$ cat src/rtl/async_sink.sv
// async_sink: per-node NoC ejection sink; counts received/misrouted flits,
// throttles in_ready, and flags done after a quiet drain window. Rev 1.0
`default_nettype none

module async_sink #(
  parameter int NODE_ID       = 0,
  parameter int ADDR_W        = 4,
  parameter int FLIT_W        = 32,
  parameter int CNT_W         = 16,
  parameter int READY_GAP     = 0,
  parameter int COOLDOWN_IDLE = 64
) (
  input  logic              clk,
  input  logic              reset,
  input  logic              send,
  input  logic              in_valid,
  input  logic [FLIT_W-1:0] in_data,
  output logic              in_ready,
  output logic [CNT_W-1:0]  rx_count,
  output logic [CNT_W-1:0]  err_count,
  output logic [ADDR_W-1:0] last_src,
  output logic              done,
  output logic              late
);

  localparam int GAP_W   = (READY_GAP > 0) ? $clog2(READY_GAP + 1) : 1;
  localparam int QUIET_W = (COOLDOWN_IDLE > 1) ? $clog2(COOLDOWN_IDLE) : 1;

  localparam logic [GAP_W-1:0]   C_GAP        = GAP_W'(READY_GAP);
  localparam logic [QUIET_W-1:0] C_QUIET_LAST = QUIET_W'(COOLDOWN_IDLE - 1);
  localparam logic [CNT_W-1:0]   C_CNT_MAX    = {CNT_W{1'b1}};
  localparam logic [ADDR_W-1:0]  C_NODE       = ADDR_W'(NODE_ID);

  localparam logic [1:0] S_IDLE  = 2'd0;
  localparam logic [1:0] S_RUN   = 2'd1;
  localparam logic [1:0] S_DRAIN = 2'd2;
  localparam logic [1:0] S_DONE  = 2'd3;

  logic [1:0]         r_state, w_state_next;
  logic [QUIET_W-1:0] r_quiet, w_quiet_next;
  logic [GAP_W-1:0]   r_gap, w_gap_next;

  logic              w_accept;
  logic              w_misroute;
  logic              w_quiet_hit;
  logic [ADDR_W-1:0] w_src;
  logic              unused_payload;

  assign w_accept       = in_valid & in_ready;
  assign w_misroute     = (in_data[ADDR_W-1:0] != C_NODE);
  assign w_src          = in_data[2*ADDR_W-1:ADDR_W];
  assign w_quiet_hit    = (r_quiet == C_QUIET_LAST);
  assign unused_payload = ^in_data[FLIT_W-1:2*ADDR_W];

  // Throttle: in_ready is registered from the next gap value so it drops on the accept edge.
  always_comb begin
    w_gap_next = r_gap;
    if (w_accept)
      w_gap_next = C_GAP;
    else if (r_gap != '0)
      w_gap_next = r_gap - GAP_W'(1);
  end

  always_ff @(posedge clk or posedge reset) begin
    if (reset) begin
      r_gap    <= '0;
      in_ready <= 1'b0;
    end else begin
      r_gap    <= w_gap_next;
      in_ready <= (w_gap_next == '0);
    end
  end

  always_ff @(posedge clk or posedge reset) begin
    if (reset) begin
      rx_count  <= '0;
      err_count <= '0;
      last_src  <= '0;
      late      <= 1'b0;
    end else if (w_accept) begin
      if (rx_count != C_CNT_MAX)
        rx_count <= rx_count + CNT_W'(1);
      if (w_misroute && (err_count != C_CNT_MAX))
        err_count <= err_count + CNT_W'(1);
      last_src <= w_src;
      if (r_state == S_DONE)
        late <= 1'b1;
    end
  end

  always_ff @(posedge clk or posedge reset) begin
    if (reset) begin
      r_state <= S_IDLE;
      r_quiet <= '0;
    end else begin
      r_state <= w_state_next;
      r_quiet <= w_quiet_next;
    end
  end

  // An accept or a resumed send outranks the drain threshold on the same cycle.
  always_comb begin
    w_state_next = r_state;
    w_quiet_next = '0;
    case (r_state)
      S_IDLE:  if (send) w_state_next = S_RUN;
      S_RUN:   if (!send) w_state_next = S_DRAIN;
      S_DRAIN: begin
        if (send)
          w_state_next = S_RUN;
        else if (!w_accept) begin
          if (w_quiet_hit)
            w_state_next = S_DONE;
          else
            w_quiet_next = r_quiet + QUIET_W'(1);
        end
      end
      S_DONE:  w_state_next = S_DONE;
      default: w_state_next = S_IDLE;
    endcase
  end

  always_comb begin
    done = (r_state == S_DONE);
  end

endmodule

`default_nettype wire

$ cat config.mk
export PLATFORM = ihp-sg13g2
export DESIGN_NAME = async_sink
export DESIGN_NICKNAME = d
export VERILOG_FILES = /design/src/rtl/async_sink.sv
export SDC_FILE = /design/constraint.sdc
export NUM_CORES = 1
export LEC_CHECK = 0
export BUFFER_PORTS_ARGS = -buffer_cell sg13g2_buf_4
export CAP_MARGIN = 40
export CORE_MARGIN = 30
export CORE_UTILIZATION = 28
export CTS_BUF_LIST = sg13g2_buf_4 sg13g2_buf_8
export DETAILED_ROUTE_END_ITERATION = 16
export HOLD_SLACK_MARGIN = 0.06
export PLACE_DENSITY = 0.47
export SLEW_MARGIN = 20
export SYNTH_ARGS = -nofsm -noshare
export SYNTH_HDL_FRONTEND = slang
export SYNTH_SLANG_ARGS = --single-unit
$ cat constraint.sdc
create_clock -name clk -period 2.3 [get_ports clk]
set_clock_uncertainty 0.2 [all_clocks]
set_input_delay 0.46 -clock clk [delete_from_list [all_inputs] [get_ports clk]]
set_output_delay 0.46 -clock clk [all_outputs]
set_load 0.02 [all_outputs]
==> results of run 1 <==
worst max-delay path, stage by stage:
cell     delay, ns
buf_4         0.08
nand2_1       0.16
nor4_2        0.22
buf_1         0.18
nand4_1       0.15
xnor2_1       0.13
sequential cells by signal, summed over array words and instances (netlist names):
signal     count
err_count     16
in_ready       1
last_src       4
late           1
r_quiet        6
r_state        2
rx_count      16
per-layer routing:
layer	global-route usage	vias to the layer above	routed length [um]
Metal3	0.0563	6	3580
Metal1	-	879	-
Metal5	0	-	0
Metal4	0	0	13
Metal2	0.0799	702	3890
cell type report:
type / count / area (um2)
sequential: 46 / 2250
inverter: 6 / 32.7
clock buffer: 9 / 131
timing repair buffer: 60 / 798
multi-input combinational: 145 / 1550
tie: 1 / 7.26
fill: 887 / 8940
clock inverter: 2 / 10.9
cell usage in the layout (no fill, tap or decap), drive strengths merged, types with 2 or more instances in the layout:
cell | Yosys | final
a21oi | 18 | 18
o21ai | 5 | 5
inv | 6 | 8
nand2b | 5 | 5
buf | 3 | 69
nand2 | 14 | 14
or4 | 2 | 2
or2 | 3 | 3
nand4 | 11 | 11
and2 | 9 | 9
nand3 | 12 | 12
dfrbpq | 46 | 46
nor3 | 6 | 6
and4 | 4 | 4
xnor2 | 10 | 10
nor2 | 18 | 18
nor4 | 3 | 3
xor2 | 7 | 7
mux2 | 10 | 10
and3 | 4 | 4
final timing paths:
| path | to | slack, ns | cells past startpoint |
|---|---|---|---|
| min in group asynchronous | rx_count[13] | 0.34 | 2 |
| setup / recovery | err_count[11] | 0.84 | 6 |
| hold / removal | late | 0.09 | 1 |
| max in group asynchronous | r_quiet[0] | 1.06 | 4 |
| hold reg to reg | late | 0.09 | 1 |
| setup reg to reg | err_count[11] | 0.88 | 5 |
per-stage QoR:
stage / util / std cells / power [mW] / setup slack [ns]
2_1_floorplan: - / 201 / 1.53 / 0.629
3_5_place_dp: 0.338 / 258 / 1.76 / 0.560
5_1_grt: 0.348 / 269 / 2.15 / 0.697
6_report: 0.348 / 269 / 2.05 / 0.841
4_1_cts: 0.348 / 269 / 2.09 / 0.812
3_3_place_gp: 0.338 / 258 / 1.76 / 0.559
power groups by stage:
stage          Sequential (mW)  Clock, mW  Combinational [mW]
2_1_floorplan             1.40          0               0.129
3_3_place_gp              1.35          0               0.403
3_5_place_dp              1.35          0               0.404
4_1_cts                   1.34      0.338               0.407
5_1_grt                   1.36      0.364               0.428
6_report                  1.34      0.325               0.390
kinds of logic after synthesis:
group	count (synthesis)	share of synthesized area
simple gates	94	0.232
flops	46	0.583
compound gates	24	0.0573
mux	10	0.0474
buf+inv	9	0.0141
xor+xnor	17	0.0638
other cells	1	0.00188
==> flow_summary_export.csv, run 1 <==
group,metric,value,unit
clock_network,numCtsBuffers,9,
clock_network,cts_tree,"done",
clock_network,root_buffer,"buf_4",
sta,finalCritPeriodShare,0.634,
sta,hold_ws,0.0865,ns
finish,num_antenna_cells,0,
sta,report.final.slew_viol_count,0,
critical_path,rr_startpoint,"err_count[0]",
route,dr.first_iter.drc_count,26,
pwr,power_density,429,nW/um2
route,routedWlPerCell,27.8,um
pwr,power_leakage,582,nW
floorplanning,die_h,177,um
clock_network,clock_latency,0.23,ns
route,drc_errors,0,
clock_network,cts_setup_buffers,0,
sta,setup_viol,0,
sta,drv_fanout,0,
job,max_cap_viol_count,0,
critical_path,crit_path_end_kind,"register",
sta,fmax,0.685,GHz
worst_hold_path,hold_path_class,"register to register",
place,gp_congestion,0.493,
synth,yosys_warnings,1,
floorplanning,ios,75,
clock_network,clk_path_buf_depth,2,
synth,ys_ff_latch,46,
global_routing,gr-total-overflow,0,
pwr,netSwitchingFraction,0.229,
clock_network,ctsHoldBuffers,0,
pwr,netSwitchingPower,470,uW
sta,relSlewSlack,0.852,
route,firstDrtPassIters,4,
pwr,internal-power,1.58,mW
pwr,power_frac_clock,0.158,
sta,rsz0062_at_grt,"false",
floorplanning,die_area,31500,um2
synth,synth_area_leaders,"dfrbpq_1 58%, a21oi_1 4.2%, mux2_1 4.2%",
global_routing,grt_max_degree,9,
critical_path,start_kind,"input port",
clock_network,cts-htree-levels,3,
critical_path,crit_fanout,7,
synth,synth_ff_type,"dfrbpq_1",
place,numPortBuffers,50,
worst_hold_path,worstHoldStart,"late",
finish,final_area,4780,um2
critical_path,worst-setup-path-type,"input port to register",
critical_path,crit_required,2.22,ns
critical_path,critPathLaunch,"in_valid",
global_routing,grt_pass1_wl,11500,um
pwr,combinationalPowerShare,0.190,
synth,yosysTopAreaCellShare,0.583,
clock_network,clk_pin_slew_worst_paths,0.05,ns
clock_network,cts_sinks,46,
synth,ys_seq_area_frac,0.583,
synth,netlist_instances,201,
global_routing,grt_pass1_vias,1727,
place,dp_hpwl,5970,um
synth,synth_commonest_cells,"46 x dfrbpq_1, 18 x a21oi_1, 18 x nor2_1",
route,viasPerCell,5.90,
route,final_antenna_net_count,0,
global_routing,antenna_found_initial,0,
floorplanning,initial_core_util,0.282,
synth,syn_nets,237,
synth,yosysTopAreaCell,"dfrbpq_1",
route,drt_wl_total,7480,um
pwr,seq_power_share,0.652,
critical_path,arrival,1.38,ns
place,dpl_cell_area,4640,um2
finish,syn_to_final_growth,23.8,%
clock_network,cts.repair.resized,0,
finish,final_nets,305,
sta,period_needed,1.46,ns
global_routing,track_usage,0.0335,
sta,worst_pin_slew,0.371,ns
synth,yosysUniqueCellTypes,28,
floorplanning,core-area,13700,um2
pwr,peakVddDrop,4770,uV
floorplanning,rows,31,
sta,finalHoldViolCount,0,
finish,drive_gt1_frac,0.234,
floorplanning,tap_cells,0,
route,via_count,1587,
synth,synth.avg_cell_area,19.2,um2
synth,syn-cell-area,3860,um2
sta,tns,0,ns
outcome,status,"finished clean",
synth,synth_most_common_cell,"dfrbpq_1",
floorplanning,die_width,177,um
(Power assumes the default switching activity.)
==> run 2: changes to the inputs <==
--- a/config.mk
+++ b/config.mk
@@ -12,7 +12,7 @@
 export CTS_BUF_LIST = sg13g2_buf_4 sg13g2_buf_8
 export DETAILED_ROUTE_END_ITERATION = 16
 export HOLD_SLACK_MARGIN = 0.06
-export PLACE_DENSITY = 0.47
+export PLACE_DENSITY = 0.49
 export SLEW_MARGIN = 20
 export SYNTH_ARGS = -nofsm -noshare
 export SYNTH_HDL_FRONTEND = slang
==> constraint.sdc (replaced) <==
create_clock -name clk -period 1.3 [get_ports clk]
set_clock_uncertainty 0.2 [all_clocks]
set_input_delay 0.26 -clock clk [delete_from_list [all_inputs] [get_ports clk]]
set_output_delay 0.26 -clock clk [all_outputs]
set_load 0.02 [all_outputs]
==> run 2 against run 1 <==
Global-route usage up 0.18 points. Count of clock-buffer cells in the layout did not move. Flip-flop and latch count did not move. Register-to-register slack got worse by 0.82 ns. Critical path depth shrank 1. Design area increased by 11%. Die area stayed put. Via count grew 11%. Largest power group unchanged. Highest routed layer unchanged.
==> flow_summary_export.csv, run 2 (synthesis results as in run 1) <==
group,metric,value,unit
floorplanning,initial_core_util,0.282,
sta,drv_fanout,0,
global_routing,grt_pass1_vias,1858,
finish,final_cells,328,
pwr,peakVddDrop,7850,uV
clock_network,clk_path_buf_depth,2,
sta,finalHoldViolCount,0,
floorplanning,die_width,177,um
sta,tns,0,ns
finish,final_common_cell,"buf_4",
global_routing,gr-total-overflow,0,
outcome,status,"finished clean",
critical_path,worst-setup-path-type,"register to register",
global_routing,antenna_found_initial,0,
floorplanning,ios,75,
job,max_cap_viol_count,0,
place,gp_congestion,0.535,
place,dp_hpwl,6450,um
clock_network,cts_tree,"done",
route,routedWlPerCell,24.3,um
worst_hold_path,hold_path_class,"register to register",
route,dr.first_iter.drc_count,25,
global_routing,grt_max_degree,9,
pwr,power_density,710,nW/um2
route,viasPerCell,5.38,
clock_network,clock_latency,0.23,ns
route,via_count,1766,
floorplanning,core-area,13700,um2
finish,num_antenna_cells,0,
clock_network,numCtsBuffers,9,
critical_path,arrival,1.15,ns
sta,finalCritPeriodShare,0.953,
route,firstDrtPassIters,4,
place,dp.cells,303,
pwr,power_leakage,554,nW
sta,relSlewSlack,0.910,
global_routing,grt_pass1_wl,12300,um
floorplanning,die_h,177,um
floorplanning,tap_cells,0,
critical_path,start_kind,"register",
clock_network,clk_pin_slew_worst_paths,0.05,ns
route,drc_errors,0,
critical_path,reg2reg_slack,0.06,ns
sta,report.final.slew_viol_count,0,
critical_path,crit_required,1.22,ns
finish,final_nets,359,
floorplanning,rows,31,
clock_network,root_buffer,"buf_4",
clock_network,cts_sinks,46,
critical_path,crit_path_end_kind,"register",
sta,setup_viol,0,
place,numPortBuffers,50,
global_routing,track_usage,0.0353,
route,drt_wl_total,7970,um
finish,drive_gt1_frac,0.247,
critical_path,crit_fanout,3,
clock_network,cts-htree-levels,3,
finish,reg_top3,"err_count x16, rx_count x16, r_quiet x6",
sta,worst_pin_slew,0.226,ns
sta,period_needed,1.24,ns
sta,hold_ws,0.0807,ns
finish,layout_common_cells,"62 x buf_4, 50 x buf_1, 42 x dfrbpq_1, 18 x nor2_1, 18 x a21oi_1",
sta,fmax,0.807,GHz
floorplanning,die_area,31500,um2
route,final_antenna_net_count,0,
finish,syn_to_final_growth,37.9,%
-- run 2: changes by cell type in the layout (fill, tap and decap cells not counted), moves of 4 or more --
cell,delta
dfrbpq_1,-4
dlygate4sd3_1,+5
inv_1,+4
buf_1,+40
buf_2,+5
dfrbpq_2,+4
-- run 2: worst paths after layout --
path | to | startpoint | cells after the start
min | r_quiet[0] | r_quiet[0] | 1
max in group asynchronous | r_quiet[0] | reset | 3
min reg2reg | r_quiet[0] | r_quiet[0] | 1
min in group asynchronous | rx_count[2] | reset | 2
max | rx_count[14] | rx_count[9] | 5
max reg2reg | rx_count[14] | rx_count[9] | 5
-- run 2: cell type report --
cell class | instances | area [um2]
Inverter | 6 | 34.5
Clock inverter | 7 | 38.1
Clock buffer | 9 | 131
Multi-Input combinational cell | 145 | 1570
Tie cell | 1 | 7.26
Timing Repair Buffer | 114 | 1280
Sequential cell | 46 | 2260
Fill cell | 867 | 8400
-- run 2: layer usage --
layer,routed length (um),GRT usage,vias to the layer above
Metal5,0,0,-
Metal1,-,-,1000
Metal2,4040,0.0813,763
Metal4,27,0,0
Metal3,3900,0.0618,3
-- run 2: report_power, final --
group	internal (mW)	switching (mW)
combinational	0.435	0.475
sequential	2.20	0.0759
clock	0.271	0.323
-- run 2: worst max-delay path, stage by stage (launching register included) --
cell,delay (ns)
dfrbpq_1,0.19
nand4_1,0.20
buf_1,0.12
nor2_1,0.09
and3_1,0.17
mux2_1,0.16
-- run 2: repair_timing --
| item | CTS | global route |
|---|---|---|
| hold endpoints to repair | 6 | 0 |
| hold buffers | 5 | 0 |
| setup endpoints to repair | 0 | 23 |
| gates resized for setup | 0 | 5 |
| setup buffers | 0 | 4 |
-- run 2: per-stage QoR --
| step | worst slack (ns) | util | power [mW] | area (um2) |
|---|---|---|---|---|
| after detailed placement | -0.0851 | 0.365 | 3.22 | 5010 |
| after global placement | -0.0962 | 0.365 | 3.22 | 5010 |
| after floorplan | 0.00415 | - | 2.71 | 3880 |
| final | 0.0608 | 0.388 | 3.78 | 5330 |
| after CTS | 0.0132 | 0.384 | 3.84 | 5260 |
| after global routing | -0.00769 | 0.388 | 3.99 | 5330 |
==> run 3: changes to the inputs <==
--- a/config.mk
+++ b/config.mk
@@ -7,12 +7,14 @@
 export LEC_CHECK = 0
 export BUFFER_PORTS_ARGS = -buffer_cell sg13g2_buf_4
 export CAP_MARGIN = 40
+export CELL_PAD_IN_SITES_DETAIL_PLACEMENT = 0
+export CELL_PAD_IN_SITES_GLOBAL_PLACEMENT = 1
 export CORE_MARGIN = 30
 export CORE_UTILIZATION = 28
 export CTS_BUF_LIST = sg13g2_buf_4 sg13g2_buf_8
 export DETAILED_ROUTE_END_ITERATION = 16
 export HOLD_SLACK_MARGIN = 0.06
-export PLACE_DENSITY = 0.49
+export PLACE_DENSITY = 0.59
 export SLEW_MARGIN = 20
 export SYNTH_ARGS = -nofsm -noshare
 export SYNTH_HDL_FRONTEND = slang
==> run 3 against run 2 <==
Sequential power hardly changed. Core utilization barely moved. Sequential share of layout area hardly changed. Critical path depth rose by 1. Cell count rose by 1.2%. Die area is the same. Via count is 0.23% lower. First-iteration DRC count rose to 2.6 times the previous value. Wire length fell by 1.0%. Critical path type unchanged. Largest power group unchanged. Highest routed layer unchanged.
==> flow_summary_export.csv, run 3 (synthesis results as in run 1) <==
group,metric,value,unit
critical_path,rr_startpoint,"err_count[3]",
finish,layout_common_cells,"60 x buf_4, 54 x buf_1, 41 x dfrbpq_1, 18 x a21oi_1, 17 x nor2_1",
clock_network,numCtsBuffers,9,
sta,finalCritPeriodShare,0.946,
clock_network,clock_latency,0.23,ns
global_routing,gr-total-overflow,0,
finish,final_common_cell,"buf_4",
finish,final_nets,363,
sta,worst_pin_slew,0.235,ns
route,routedWlPerCell,23.8,um
global_routing,grt_pass1_vias,1913,
sta,fmax,0.813,GHz
floorplanning,die_area,31500,um2
place,numPortBuffers,50,
critical_path,worst-setup-path-type,"register to register",
critical_path,critPathLaunch,"err_count[3]",
finish,syn_to_final_growth,37.8,%
global_routing,use_metal3,0.0597,
sta,period_needed,1.23,ns
critical_path,crit_path_end_kind,"register",
critical_path,start_kind,"register",
floorplanning,initial_core_util,0.282,
global_routing,metal4_usage,0,
global_routing,gr-max-usage-layer,"Metal2",
floorplanning,die_h,177,um
route,firstDrtPassIters,4,
sta,finalHoldViolCount,0,
clock_network,cts_tree,"done",
global_routing,grt_pass1_wl,12300,um
clock_network,clk_path_buf_depth,2,
pwr,power_leakage,554,nW
place,gp_congestion,0.535,
pwr,peakVddDrop,5020,uV
critical_path,critPathTopFamily,"simple AND/OR/NAND/NOR gates",
global_routing,grt_max_degree,9,
route,via_count,1762,
place,dpl_cell_area,5020,um2
critical_path,rr_worst_depth,6,
route,viasPerCell,5.31,
critical_path,cp.depth,6,
sta,tns,0,ns
outcome,status,"finished clean",
sta,relSlewSlack,0.906,
worst_hold_path,hold_path_class,"input port to asynchronous set/reset pin",
finish,post-route-util,0.388,
critical_path,arrival,1.15,ns
clock_network,clk_pin_slew_worst_paths,0.05,ns
place,dp_hpwl,6410,um
critical_path,path_cells,"nand4_1 > buf_2 > nor4_2 > buf_2 > nand4_1 > xnor2_1",
pwr,total_power,3.79,mW
finish,final_area,5330,um2
route,dr.first_iter.drc_count,64,
floorplanning,core-area,13700,um2
sta,setup_viol,0,
global_routing,grt_use_metal2,0.0835,
pwr,power_density,712,nW/um2
finish,drive_gt1_frac,0.244,
job,max_cap_viol_count,0,
clock_network,cts-htree-levels,3,
finish,reg_top3,"err_count x16, rx_count x16, r_quiet x6",
critical_path,crit_required,1.22,ns
clock_network,root_buffer,"buf_4",
route,drc_errors,0,
sta,report.final.slew_viol_count,0,
floorplanning,tap_cells,0,
route,drt_wl_total,7890,um
sta,drv_fanout,0,
critical_path,slowest_stage,"dfrbpq_2",
global_routing,antenna_found_initial,0,
floorplanning,ios,75,
critical_path,crit_fanout,6,
sta,rsz0062_at_grt,"true",
critical_path,cp_num_buf_inv,2,
floorplanning,rows,31,
clock_network,cts_sinks,46,
critical_path,slowest_delay,0.19,ns
route,final_antenna_net_count,0,
global_routing,track_usage,0.0352,
floorplanning,die_width,177,um
finish,num_antenna_cells,0,
-- run 3: changes by cell type in the layout (fill, tap and decap cells not counted), moves of 2 or more --
cell    delta
buf_1      +4
buf_2      +3
nor3_1     +3
nor3_2     -3
buf_4      -2
-- run 3: final timing paths --
path                                 to  slack [ns]
setup / recovery           err_count[9]        0.07
hold / removal             rx_count[15]        0.08
setup reg to reg           err_count[9]        0.07
hold reg to reg              r_quiet[0]        0.08
max in group asynchronous   rx_count[7]        0.52
min in group clk             r_quiet[0]        0.08
-- run 3: routing by layer --
layer,vias up,wire length (um)
Metal5,-,0
Metal4,0,34
Metal3,9,3800
Metal2,749,4050
Metal1,1004,-
-- run 3: final cells by class --
cell class	count	area, um2
timing repair buffer	118	1290
clock buffer	9	131
clock inverter	7	38.1
fill	872	8400
tie	1	7.26
sequential	46	2260
inverter	6	34.5
multi-input combinational	145	1570
-- run 3: what timing repair did --
item | in CTS | in global routing
pin swaps | 0 | 6
hold buffers | 5 | 0
setup buffers | 0 | 4
cloned | 0 | 0
hold endpoints to repair | 6 | 0
setup endpoints to repair | 1 | 14
resized for setup | 1 | 4
-- run 3: power by group --
part	switching [mW]	internal [mW]	total, mW
logic	0.473	0.439	0.912
registers	0.0772	2.20	2.28
clock network	0.326	0.271	0.598
total	0.876	2.91	3.79
-- run 3: per-stage QoR --
stage	worst slack (ns)	std cells	hold WS, ns
floorplan	0.00415	201	0.0534
global placement	-0.0819	307	0.0663
detailed placement	-0.0917	307	0.0645
CTS	0.0258	328	0.0781
global route	-0.00427	332	0.0702
finish	0.0701	332	0.0756
